[src/rtl/key_event_pkg.sv]
// key_event_pkg: shared types and helpers for the key event detector.
//   state_e       - FSM state encoding (IDLE, PRESS1, WAIT2, HOLD)
//   us_to_cycles  - converts a duration in microseconds to clock cycles
package key_event_pkg;

  typedef enum logic [1:0] {
    IDLE   = 2'd0,
    PRESS1 = 2'd1,
    WAIT2  = 2'd2,
    HOLD   = 2'd3
  } state_e;

  function automatic int unsigned us_to_cycles(input int unsigned us,
                                               input int unsigned clk_mhz);
    return us * clk_mhz;
  endfunction

endpackage

[src/rtl/key_event_detector.sv]
// key_event_detector: classifies debounced key activity into single click,
// double click and long press events.
//
// Ports
//   clk_i              in   clock, rising edge
//   rst_n_i            in   asynchronous active-low reset
//   key_pressed_stb_i  in   one-cycle debounced press strobe
//   key_i              in   synchronous key level (1 = held)
//   single_click_stb_o out  one-cycle pulse, single click
//   double_click_stb_o out  one-cycle pulse, double click
//   long_press_stb_o   out  one-cycle pulse, long press
//   busy_o             out  high whenever the FSM is not in IDLE
//
// state  | meaning
// -------+---------------------------------------------------------------
// IDLE   | waiting for a press strobe
// PRESS1 | first press held; timing towards a long press
// WAIT2  | first press released; timing the window for a second press
// HOLD   | event already reported; waiting for the key to be released
module key_event_detector
  import key_event_pkg::*;
#(
  parameter int unsigned CLK_FREQ_MHZ    = 100,
  parameter int unsigned LONG_PRESS_US   = 500000,
  parameter int unsigned DOUBLE_CLICK_US = 250000
) (
  input  logic clk_i,
  input  logic rst_n_i,
  input  logic key_pressed_stb_i,
  input  logic key_i,
  output logic single_click_stb_o,
  output logic double_click_stb_o,
  output logic long_press_stb_o,
  output logic busy_o
);

  localparam int unsigned LONG_CYCLES = us_to_cycles(LONG_PRESS_US, CLK_FREQ_MHZ);
  localparam int unsigned DC_CYCLES   = us_to_cycles(DOUBLE_CLICK_US, CLK_FREQ_MHZ);
  localparam int unsigned MAX_CYCLES  = (LONG_CYCLES > DC_CYCLES) ? LONG_CYCLES : DC_CYCLES;
  localparam int          TW          = $clog2(MAX_CYCLES) + 1;

  localparam logic [TW-1:0] LONG_TC = TW'(LONG_CYCLES - 1);
  localparam logic [TW-1:0] DC_TC   = TW'(DC_CYCLES - 1);

  if (LONG_CYCLES < 2 || DC_CYCLES < 2) begin : g_bad_timing
    $error("key_event_detector: LONG_CYCLES and DC_CYCLES must both be >= 2");
  end

  state_e          state_q, state_d;
  logic [TW-1:0]   timer_q, timer_d;
  logic [TW-1:0]   timer_inc;
  logic            single_d, double_d, long_d;

  // Saturating increment: the timer never wraps back to zero.
  assign timer_inc = (timer_q == {TW{1'b1}}) ? timer_q : timer_q + TW'(1);

  always_comb begin
    state_d  = state_q;
    timer_d  = timer_q;
    single_d = 1'b0;
    double_d = 1'b0;
    long_d   = 1'b0;

    unique case (state_q)
      IDLE: begin
        if (key_pressed_stb_i) state_d = PRESS1;
      end
      PRESS1: begin
        // Release takes priority; press strobes are ignored here.
        if (!key_i) begin
          state_d = WAIT2;
        end else if (timer_q == LONG_TC) begin
          long_d  = 1'b1;
          state_d = HOLD;
        end else begin
          timer_d = timer_inc;
        end
      end
      WAIT2: begin
        // A strobe in the timeout cycle still counts as a double click.
        if (key_pressed_stb_i) begin
          double_d = 1'b1;
          state_d  = HOLD;
        end else if (timer_q == DC_TC) begin
          single_d = 1'b1;
          state_d  = IDLE;
        end else begin
          timer_d = timer_inc;
        end
      end
      HOLD: begin
        if (!key_i) state_d = IDLE;
      end
      default: state_d = IDLE;
    endcase

    if (state_d != state_q) timer_d = '0;
  end

  always_ff @(posedge clk_i or negedge rst_n_i) begin
    if (!rst_n_i) begin
      state_q            <= IDLE;
      timer_q            <= '0;
      single_click_stb_o <= 1'b0;
      double_click_stb_o <= 1'b0;
      long_press_stb_o   <= 1'b0;
      busy_o             <= 1'b0;
    end else begin
      state_q            <= state_d;
      timer_q            <= timer_d;
      single_click_stb_o <= single_d;
      double_click_stb_o <= double_d;
      long_press_stb_o   <= long_d;
      // Registered from the next state so busy_o tracks state_q exactly.
      busy_o             <= (state_d != IDLE);
    end
  end

endmodule

[config.mk]
export PLATFORM = asap7
export DESIGN_NAME = key_event_detector
export DESIGN_NICKNAME = d
export VERILOG_FILES = /design/src/rtl/key_event_pkg.sv /design/src/rtl/key_event_detector.sv
export SDC_FILE = /design/constraint.sdc
export NUM_CORES = 1
export LEC_CHECK = 0
export BUFFER_PORTS_ARGS = -buffer_cell BUFx2_ASAP7_75t_R
export CAP_MARGIN = 20
export CORE_ASPECT_RATIO = 1.5
export CORE_MARGIN = 1
export CORE_UTILIZATION = 34
export CORNER = TC
export CTS_BUF_LIST = BUFx16f_ASAP7_75t_R
export CTS_CLUSTER_SIZE = 8
export DETAILED_ROUTE_END_ITERATION = 7
export SYNTH_ARGS = -nofsm -noshare
export SYNTH_HDL_FRONTEND = slang
export SYNTH_SLANG_ARGS = --single-unit
[constraint.sdc]
# times in ps, capacitances in fF
create_clock -name clk_i -period 390 [get_ports clk_i]
set_clock_uncertainty 15 [all_clocks]
set_input_delay 39 -clock clk_i [delete_from_list [all_inputs] [get_ports clk_i]]
set_output_delay 39 -clock clk_i [all_outputs]
set_load 1 [all_outputs]
# After elaboration in Yosys (flattened, before gate mapping)
# Cells that the tools add are included.
# W data, S select, Z words.
[op_classes] n_addsub=1 n_reduce_logical=4 eq_ne=11 muxes=22
[ops] operator="$mux W27" n=6
[ops] operator="$pmux W27 S2" n=1
[ops] operator="$add A27 B1 Y27 const B" n=1
[ops] operator="$eq A27 B25 Y1 const B" n=1
[ops] operator="$eq A27 B26 Y1 const B" n=1
[ops] operator="$eq A27 B27 Y1 const B" n=1
[ops] operator="$mux W2" n=6
[ops] operator="$ne A3 B3 Y1 const B" n=4
[ops] operator="$mux W1" n=8
[ops] operator="$pmux W2 S4" n=1
[ops] operator="$reduce_and A5 Y1" n=1
[ops] operator="$eq A2 B2 Y1 const B" n=2
[ops] operator="$reduce_bool A3 Y1" n=1
[ops] operator="$eq A2 B1 Y1 const B" n=1
[ops] operator="$logic_not A2 Y1" n=1
[ops] operator="$ne A2 B2 Y1" n=1
[ops] operator="$reduce_bool A2 Y1" n=1
[word_totals] word_cells=44 output_inout_bits=4 reg_bits=33 in_bits=4

# Longest topological paths before layout
# Gate-level depths: netlist of the first run.
[logic_depth] word_depth=7 ltp_mapped=9 depth_no_buf=7

# Worst setup path after synthesis of the first run
# OpenSTA, ideal clock, no wires.
[synth_timing] path_kind="flip-flop to flip-flop" startpoint="register timer_q[0]" endpoint="register timer_q[17]" setup_time_ps=19.7 path_buffers=1 setup_slack_ps=36.6 arrival_ps=318.7 period_less_slack_ps=353.4 t_required_ps=355.3 stages_incl_launch_ff=9 cell_sequence="DFFASRHQNx1 > OR4x2 > NOR2x2 > AND5x2 > AOI22x1 > BUFx6f > AND4x2 > NAND3x1 > AND3x2"
[synth_via] elab_chain_cells=7 word_cells_on_any_way=23 classes_between="add/sub (1); eq/ne (8); mux (12); reduce/logical (2)"
[synth_rtl] item="start, declared" line="key_event_detector.sv:50" source="logic [TW-1:0] timer_q, timer_d;"
[synth_rtl] item="start signal, assigned" line="key_event_detector.sv:110" source="timer_q <= timer_d;"
[synth_rtl] item="parallel branches: the longest is 7 deep, another holds $add A27 B1 Y27"
# Several ways; the timed one is not identified. The select of a mux whose other input is x is not followed.
# A chain may end at the register's enable or synchronous reset.

# Worst setup path after layout of the first run
[layout_timing] startpoint="register timer_q[2]" endpoint="register timer_q[25]"
# The elaborated chain is that of the path after synthesis.

==> metrics.cfg, run 1 <==
[sta]
slew_headroom_pct = 52.8
fmax_mhz = 2660
max_slew.worst_pin.slew_ps = 151
hold_viol_final = 0
period_minus_slack_ps = 376
slew_violations = 0
setup_slack_ps = 13.8
worst_hold_slack_ps = 9.22
final.setup.tns_ps = 0
min_period_over_period_pct = 96.5
final-setup-viol-count = 0
rsz0062_at_grt = no

[placed_design]
port_buffers = 7
place_inst = 351
dp_hpwl_um = 447
gp_congestion = 0.500
post-place-ws_ps = 16.9

[synth]
synth_top_area_cell = DFFASRHQNx1
ys_seq_area_share_pct = 39.7
synth.distinct_cells = 37
synth_commonest_cells = 33 x DFFASRHQNx1, 28 x INVx1, 17 x AND3x1
synthCells = 221
synth_flop_cell = DFFASRHQNx1
ys_ff_latch = 33
ys_warn_count = 1
netlist_area_um2 = 31.5
synth_top_area_share_pct = 39.7
synth_most_common_cell = DFFASRHQNx1
async_flop_share_pct = 100
yosys-top-cells-area = DFFASRHQNx1 40%, AND3x1 4.7%, XNOR2x1 4.4%, AND2x2 4.2%, INVx1 3.9%
syn_area_per_cell_um2 = 0.143

[detailed_routing]
wl_m3_um = 349
vias = 2122
wl_um = 592
wl_per_cell_um = 1.65
drtIter0Drc = 56
viasPerCell = 5.91
first_pass_iters = 3
drtAntennaViolNets = 0
wl_m4_um = 25
m2_length_um = 206
drc = 0

[die]
die_w_um = 9.86
fp.dieArea_um2 = 136
design.core.area_um2 = 90.9
pin_count = 8
initial_core_util_pct = 34.6
rows = 43
die_y_um = 13.8

[cts]
cts_hold_buf = 0
cts_max_level = 2
cts-buffers-inserted = 5
clockRootBuffer = BUFx16f
ctsLongestPathBuffers = 2
cts_tree = built
cts_setup_buffers = 0
cts.sinks = 33
post_cts_resized = 0
worstSkewPairLatency_ps = 40
clk_pin_slew_ps = 10

[layout]
drive_gt1_share_pct = 29.7
nets = 276
post-route-util_pct = 41.9
n_antenna_cell = 0
area_growth_pct = 20.8
layout.cells.non_filler = 359

[global_routing]
grt_busiest_layer = M3
grt_pass1_vias = 2048
grt_use_m3_pct = 13.2
grt_use_total_pct = 5.55
grt_pass1_wl_um = 959
gr-total-overflow = 0
grt_max_degree = 34
grt_util_m4_pct = 1.34
gr-usage-m2_pct = 10.4

[worst_setup_path]
required_ps = 397
path_class = reg2reg
cp-start-kind = flip-flop
worst-path-max-fanout = 6
arrival_ps = 383
cp-end-kind = flip-flop

[hold_path]
hold_class = in2reg

[power_and_ir_drop]
p_per_area_mw_per_mm2 = 7130
irDropWorstVdd_uv = 3290
p_leak_nw = 28.9

[outcome]
status = completed

[run]
cap_violations = 0

==> routing by layer <==
metal  up-vias  share of wire [%]
M1         825                  -
M2        1230                 35
M3          59                 59
M4           8                4.2
M5           0                1.9
M6           0                  0
M7           -                  0
==> layout by cell type, fill, tap and decap left out, drive strengths merged <==
cell type,n
NAND2,6
XOR2,1
INV,31
AND5,8
NOR2,9
TIEHI,33
AOI22,1
NOR3,6
XNOR2,11
AND3,20
DFFASRHQN,33
AND4,7
AO21,8
OA21,10
NAND3,3
OR5,4
AND2,19
BUF,25
AOI21,4
OR3,12
OAI21,4
OR4,12
AO32,1
OR2,5
==> kinds of logic (layout without fill, tap and decap cells) <==
kind of cell    count (synthesis)  in the layout  synth area share (%)
compound gates                 28             28                  9.31
xor+xnor                       12             12                  6.48
buf+inv                        36             56                  6.90
flops                          33             33                  39.7
other cells                     1             33                 0.139
simple gates                  111            111                  37.5
==> flip-flops by register name, indices dropped and copies added, names as in the netlist <==
name / count
double_click_stb_o: 1
timer_q: 27
single_click_stb_o: 1
busy_o: 1
state_q: 2
long_press_stb_o: 1
==> per-stage QoR <==
step	total power, mW	instance area (um2)
floorplan	0.128	32.9
global placement	0.138	36.3
detailed placement	0.138	36.3
CTS	0.273	38.1
global route	0.280	38.1
finish	0.271	38.1
==> critical path: stages, from the launching register on <==
cell and delay (ps):
DFFASRHQNx1 65, OR4x2 63, OR3x1 42, OR4x1 57, NAND2x1 36, OR5x2 36
OA21x2 21, OA21x2 21
==> power by group <==
part           internal (mW)  switching, mW
Clock                 0.0902         0.0446
Combinational         0.0271         0.0362
Sequential            0.0687        0.00463
==> cell type report <==
class / count / area (um2)
Fill cell: 483 / 52.9
Clock inverter: 3 / 0.175
Tie cell: 33 / 1.44
Timing Repair Buffer: 20 / 1.82
Clock buffer: 5 / 1.60
Tap cell: 86 / 2.51
Inverter: 28 / 1.22
Sequential cell: 33 / 12.5
Multi-Input combinational cell: 151 / 16.8
==> path summary, 6_finish.rpt <==
check / start / slack (ps) / cells after the start / end
worst min-delay path: key_pressed_stb_i / 9 / 2 / double_click_stb_o
min in group asynchronous: rst_n_i / 10 / 1 / timer_q[6]
worst max-delay path: timer_q[2] / 14 / 7 / timer_q[25]
max in group asynchronous: rst_n_i / 318 / 1 / timer_q[23]
worst min register to register: timer_q[8] / 59 / 2 / timer_q[8]
worst max register to register: timer_q[2] / 14 / 7 / timer_q[25]
(Power assumes the default switching activity.)
==> run 2, diff against run 1 <==
--- a/config.mk
+++ b/config.mk
@@ -11,7 +11,7 @@
 export CORE_MARGIN = 1
 export CORE_UTILIZATION = 34
 export CORNER = TC
-export CTS_BUF_LIST = BUFx16f_ASAP7_75t_R
+export CTS_BUF_LIST = BUFx8_ASAP7_75t_R
 export CTS_CLUSTER_SIZE = 8
 export DETAILED_ROUTE_END_ITERATION = 7
 export SYNTH_ARGS = -nofsm -noshare
==> run 2 against run 1 <==
  * Global-route usage about the same
  * Critical path depth did not move
  * Setup slack worse by 0.30 ps
  * Total power shrank 14%
  * Sequential share of layout area up 0.31 points
  * Final area shrank 0.92%
  * Clock-buffer cell count is 2 higher
  * Sequential cell count is the same
  * Largest cell class unchanged
==> metrics.cfg, run 2 (synthesis results as in run 1) <==
[sta]
slew_headroom_pct = 52.8
rsz0062_at_grt = no
final.setup.tns_ps = 0
period_minus_slack_ps = 376
hold_viol_final = 0
min_period_over_period_pct = 96.5
fmax_mhz = 2660
slew_violations = 0
final-setup-viol-count = 0
max_slew.worst_pin.slew_ps = 151

[detailed_routing]
drtIter0Drc = 38
drc = 0
viasPerCell = 5.88
first_pass_iters = 2
wl_per_cell_um = 1.64
drtAntennaViolNets = 0
wl_um = 592
vias = 2124

[outcome]
status = completed

[hold_path]
hold_class = in2async

[die]
initial_core_util_pct = 34.6
die_w_um = 9.86
die_y_um = 13.8
pin_count = 8
rows = 43
design.core.area_um2 = 90.9
fp.dieArea_um2 = 136

[placed_design]
dp_hpwl_um = 447
port_buffers = 7
gp_congestion = 0.500
place_inst = 351
dpl_cell_area_um2 = 36.3

[layout]
fin_area_um2 = 37.7
multi_input_area_um2 = 16.8
area_growth_pct = 19.7
post-route-util_pct = 41.5
nets = 278
n_antenna_cell = 0
largest-register = timer_q
ff_latch_area_um2 = 12.5
most-common-layout-cells = 33 x DFFASRHQNx1, 33 x TIEHIx1, 28 x INVx1
fillers = 495
largest_reg_flops = 27
reg_top3 = timer_q (27), state_q (2)
drive_gt1_share_pct = 30.2
layout.cells.non_filler = 361

[worst_setup_path]
worst-path-max-fanout = 6
cpMaxStageDelayCell = DFFASRHQNx1
required_ps = 406
cp-start-kind = flip-flop
cp_slowest_stage_delay_ps = 67
path_class = reg2reg
arrival_ps = 392
worstPathCellList = OR4x2 > OR3x1 > OR4x1 > NAND2x1 > OR5x2 > OA21x2 > OA21x2
crit_top_cell = OA21x2
cp-end-kind = flip-flop

[power_and_ir_drop]
power_mw = 0.234
p_per_area_mw_per_mm2 = 6210
irDropWorstVdd_uv = 2380
p_leak_nw = 28.0

[cts]
clockRootBuffer = BUFx8
clk_pin_slew_ps = 14
worstSkewPairLatency_ps = 48
ctsLongestPathBuffers = 2
cts_max_level = 2
cts_hold_buf = 1
cts_tree = built
cts_setup_buffers = 0
cts-buffers-inserted = 5
post_cts_resized = 0
cts.sinks = 33

[global_routing]
grt_busiest_layer = M3
gr-usage-m2_pct = 10.4
grt_use_m3_pct = 13.2
grt_pass1_wl_um = 957
grt_util_m4_pct = 1.25
grt_pass1_vias = 2036
grt_use_total_pct = 5.54
grt_max_degree = 34
gr-total-overflow = 0

[run]
cap_violations = 0

## run 2: cell count changes in the layout (fill, tap and decap cells not counted), sizes merged
cell	before	now
BUF	25	29
INV	31	29
## run 2: worst paths after layout
kind | from | endpoint | slack (ps) | cells after the start
worst min-delay path | rst_n_i | timer_q[6] | 2 | 1
worst min register to register | timer_q[8] | timer_q[8] | 59 | 2
max in group asynchronous | rst_n_i | timer_q[23] | 326 | 1
min in group clk_i | key_pressed_stb_i | double_click_stb_o | 17 | 3
worst max-delay path | timer_q[2] | timer_q[25] | 14 | 7
worst max register to register | timer_q[2] | timer_q[25] | 14 | 7
## run 2: area by class of cell
type / count / share of cell area [%]
clock buffer: 7 / 3.25
clock inverter: 1 / 0.155
sequential: 33 / 33.2
inverter: 28 / 3.25
tap: 86 / 6.65
timing repair buffer: 22 / 5.22
multi-input combinational: 151 / 44.5
tie: 33 / 3.83
## run 2: report_power, final
| part | switching [mW] | internal (mW) | total [mW] |
|---|---|---|---|
| clock | 0.0362 | 0.0612 | 0.0975 |
| combinational | 0.0363 | 0.0273 | 0.0636 |
| sequential | 0.00462 | 0.0683 | 0.0729 |
| total | 0.0771 | 0.157 | 0.234 |
## run 2: critical path, delay by kind of cell, from the launching register on
family / cells / cell delay [ps]
AOI/OAI and AO/OA: 2 / 42
DFF: 1 / 67
and+or+nand+nor: 5 / 234
## run 2: metrics by stage
stage | setup WS, ps | hold slack (ps)
finish | 13.5 | 2.07
global placement | 19.8 | 51.9
global route | 8.99 | 6.01
floorplan | 36.6 | 2.84
CTS | 14.9 | 0.555
detailed placement | 16.9 | 52.0
## run 2: layer usage
layer	wire [um]	up-vias
M1	-	831
M2	207	1235
M3	350	49
M4	22	9
M5	11	0
M6	0	0
M7	0	-
==> run 3, diff against run 2 <==
--- a/config.mk
+++ b/config.mk
@@ -7,7 +7,6 @@
 export LEC_CHECK = 0
 export BUFFER_PORTS_ARGS = -buffer_cell BUFx2_ASAP7_75t_R
 export CAP_MARGIN = 20
-export CORE_ASPECT_RATIO = 1.5
 export CORE_MARGIN = 1
 export CORE_UTILIZATION = 34
 export CORNER = TC
==> run 3 against run 2 <==
  * Clock power down 17%
  * Via count increased by 0.66%
  * Largest cell class unchanged
  * Combinational power grew 1%
==> metrics.cfg, run 3 (synthesis results as in run 1) <==
[detailed_routing]
drtAntennaViolNets = 0
wl_um = 579
first_pass_iters = 6
drc = 0
viasPerCell = 6.18
wl_per_cell_um = 1.67
vias = 2138
drtIter0Drc = 27

[hold_path]
hold_class = in2async

[cts]
worstSkewPairLatency_ps = 48
cts_max_level = 2
clk_pin_slew_ps = 14
post_cts_resized = 0
cts-buffers-inserted = 5
clockRootBuffer = BUFx8
cts_tree = built
ctsLongestPathBuffers = 2
cts.sinks = 33

[worst_setup_path]
rrSetupSlack_ps = 8
arrival_ps = 397
cp-end-kind = flip-flop
worstPathCellList = OR4x2 > OR3x1 > OR4x1 > NAND2x1 > OR5x2 > OA21x2 > OA21x2
worstReg2RegStart = timer_q[2]
rr_worst_depth = 7
worst-path-max-fanout = 10
path_class = reg2reg
cp_slowest_stage_delay_ps = 66
crit_top_cell = OA21x2
crit_end = timer_q[25]
r2r_end = timer_q[25]
cpMaxStageDelayCell = OR4x1
crit_start = timer_q[2]
required_ps = 405
cp-start-kind = flip-flop

[power_and_ir_drop]
p_leak_nw = 27.5
p_per_area_mw_per_mm2 = 5900
irDropWorstVdd_uv = 2170
power_mw = 0.218

[sta]
min_period_over_period_pct = 97.9
fmax_mhz = 2620
worst_hold_slack_ps = 2.52
setup_slack_ps = 8.37
period_minus_slack_ps = 382
max_slew.worst_pin.slew_ps = 151
final-setup-viol-count = 0
final.setup.tns_ps = 0
hold_viol_final = 0
slew_headroom_pct = 52.8
slew_violations = 0
rsz0062_at_grt = no

[die]
die_w_um = 11.6
rows = 35
pin_count = 8
design.core.area_um2 = 90.3
fp.dieArea_um2 = 135
initial_core_util_pct = 34.9
die_y_um = 11.6

[placed_design]
gp_congestion = 0.569
dp_hpwl_um = 435
dpl_cell_area_um2 = 35.8
port_buffers = 7
post-place-ws_ps = 12.6

[global_routing]
grt_pass1_vias = 1929
grt_max_degree = 34
grt_pass1_wl_um = 952
gr-total-overflow = 0
grt_use_total_pct = 5.47

[layout]
fillers = 459
nets = 279
largest-register = timer_q
n_antenna_cell = 0
largest_reg_flops = 27
reg_top3 = timer_q (27), state_q (2)
fin_area_um2 = 36.9
most-common-layout-cells = 33 x DFFASRHQNx1, 33 x TIEHIx1, 29 x INVx1
area_growth_pct = 17.2
drive_gt1_share_pct = 30.1

[run]
cap_violations = 0

[outcome]
status = completed

## run 3: worst min-delay path by stage
stage                            end  depth (start not counted)
finish                    timer_q[0]                          1
global route        long_press_stb_o                          2
CTS                 long_press_stb_o                          2
detailed placement        timer_q[8]                          1
global placement          timer_q[8]                          1
floorplan                     busy_o                          0
## run 3: where the power goes
part,leakage [nW],total (mW),internal [mW],switching [mW]
clock,1.32,0.0807,0.0453,0.0355
combinational,21.5,0.0644,0.0273,0.0371
sequential,4.76,0.0726,0.0683,0.00437
total,27.5,0.218,0.141,0.0769
## run 3: layout make-up
| class | instances | area, um2 | share of cell area, % |
|---|---|---|---|
| Inverter | 28 | 1.22 | 3.32 |
| Tie cell | 33 | 1.44 | 3.91 |
| Timing Repair Buffer | 23 | 1.90 | 5.13 |
| Multi-Input combinational cell | 151 | 16.8 | 45.4 |
| Clock buffer | 5 | 0.875 | 2.37 |
| Tap cell | 70 | 2.04 | 5.53 |
| Sequential cell | 33 | 12.5 | 33.9 |
| Clock inverter | 3 | 0.160 | 0.434 |
## run 3: critical path: cells and delay by family (launching register included)
| kind | cells | cell delay [ps] |
|---|---|---|
| and+or+nand+nor | 5 | 245 |
| AOI/OAI and AO/OA | 2 | 42 |
| DFF | 1 | 61 |
## run 3: per-stage QoR
step                instances  util (%)
floorplan                 253         -
global placement          337      39.6
detailed placement        337      39.6
CTS                       346      40.9
global route              346      40.9
finish                    346      40.9
## run 3: what timing repair did
item / in CTS / in global routing
hold buffers: 1 / 0
endpoints found under the hold margin: 1 / 0
setup buffers: 0 / 0
## run 3: routing by layer
layer | wire length, um | share of wire (%) | vias to the layer above | GRT usage, %
M1 | - | - | 831 | -
M2 | 260 | 45 | 1211 | 13.7
M3 | 274 | 47 | 89 | 10.3
M4 | 38 | 6.6 | 7 | 1.57
M5 | 6 | 1.0 | 0 | 1.22
M6 | 0 | 0 | 0 | 0
M7 | 0 | 0 | - | 0
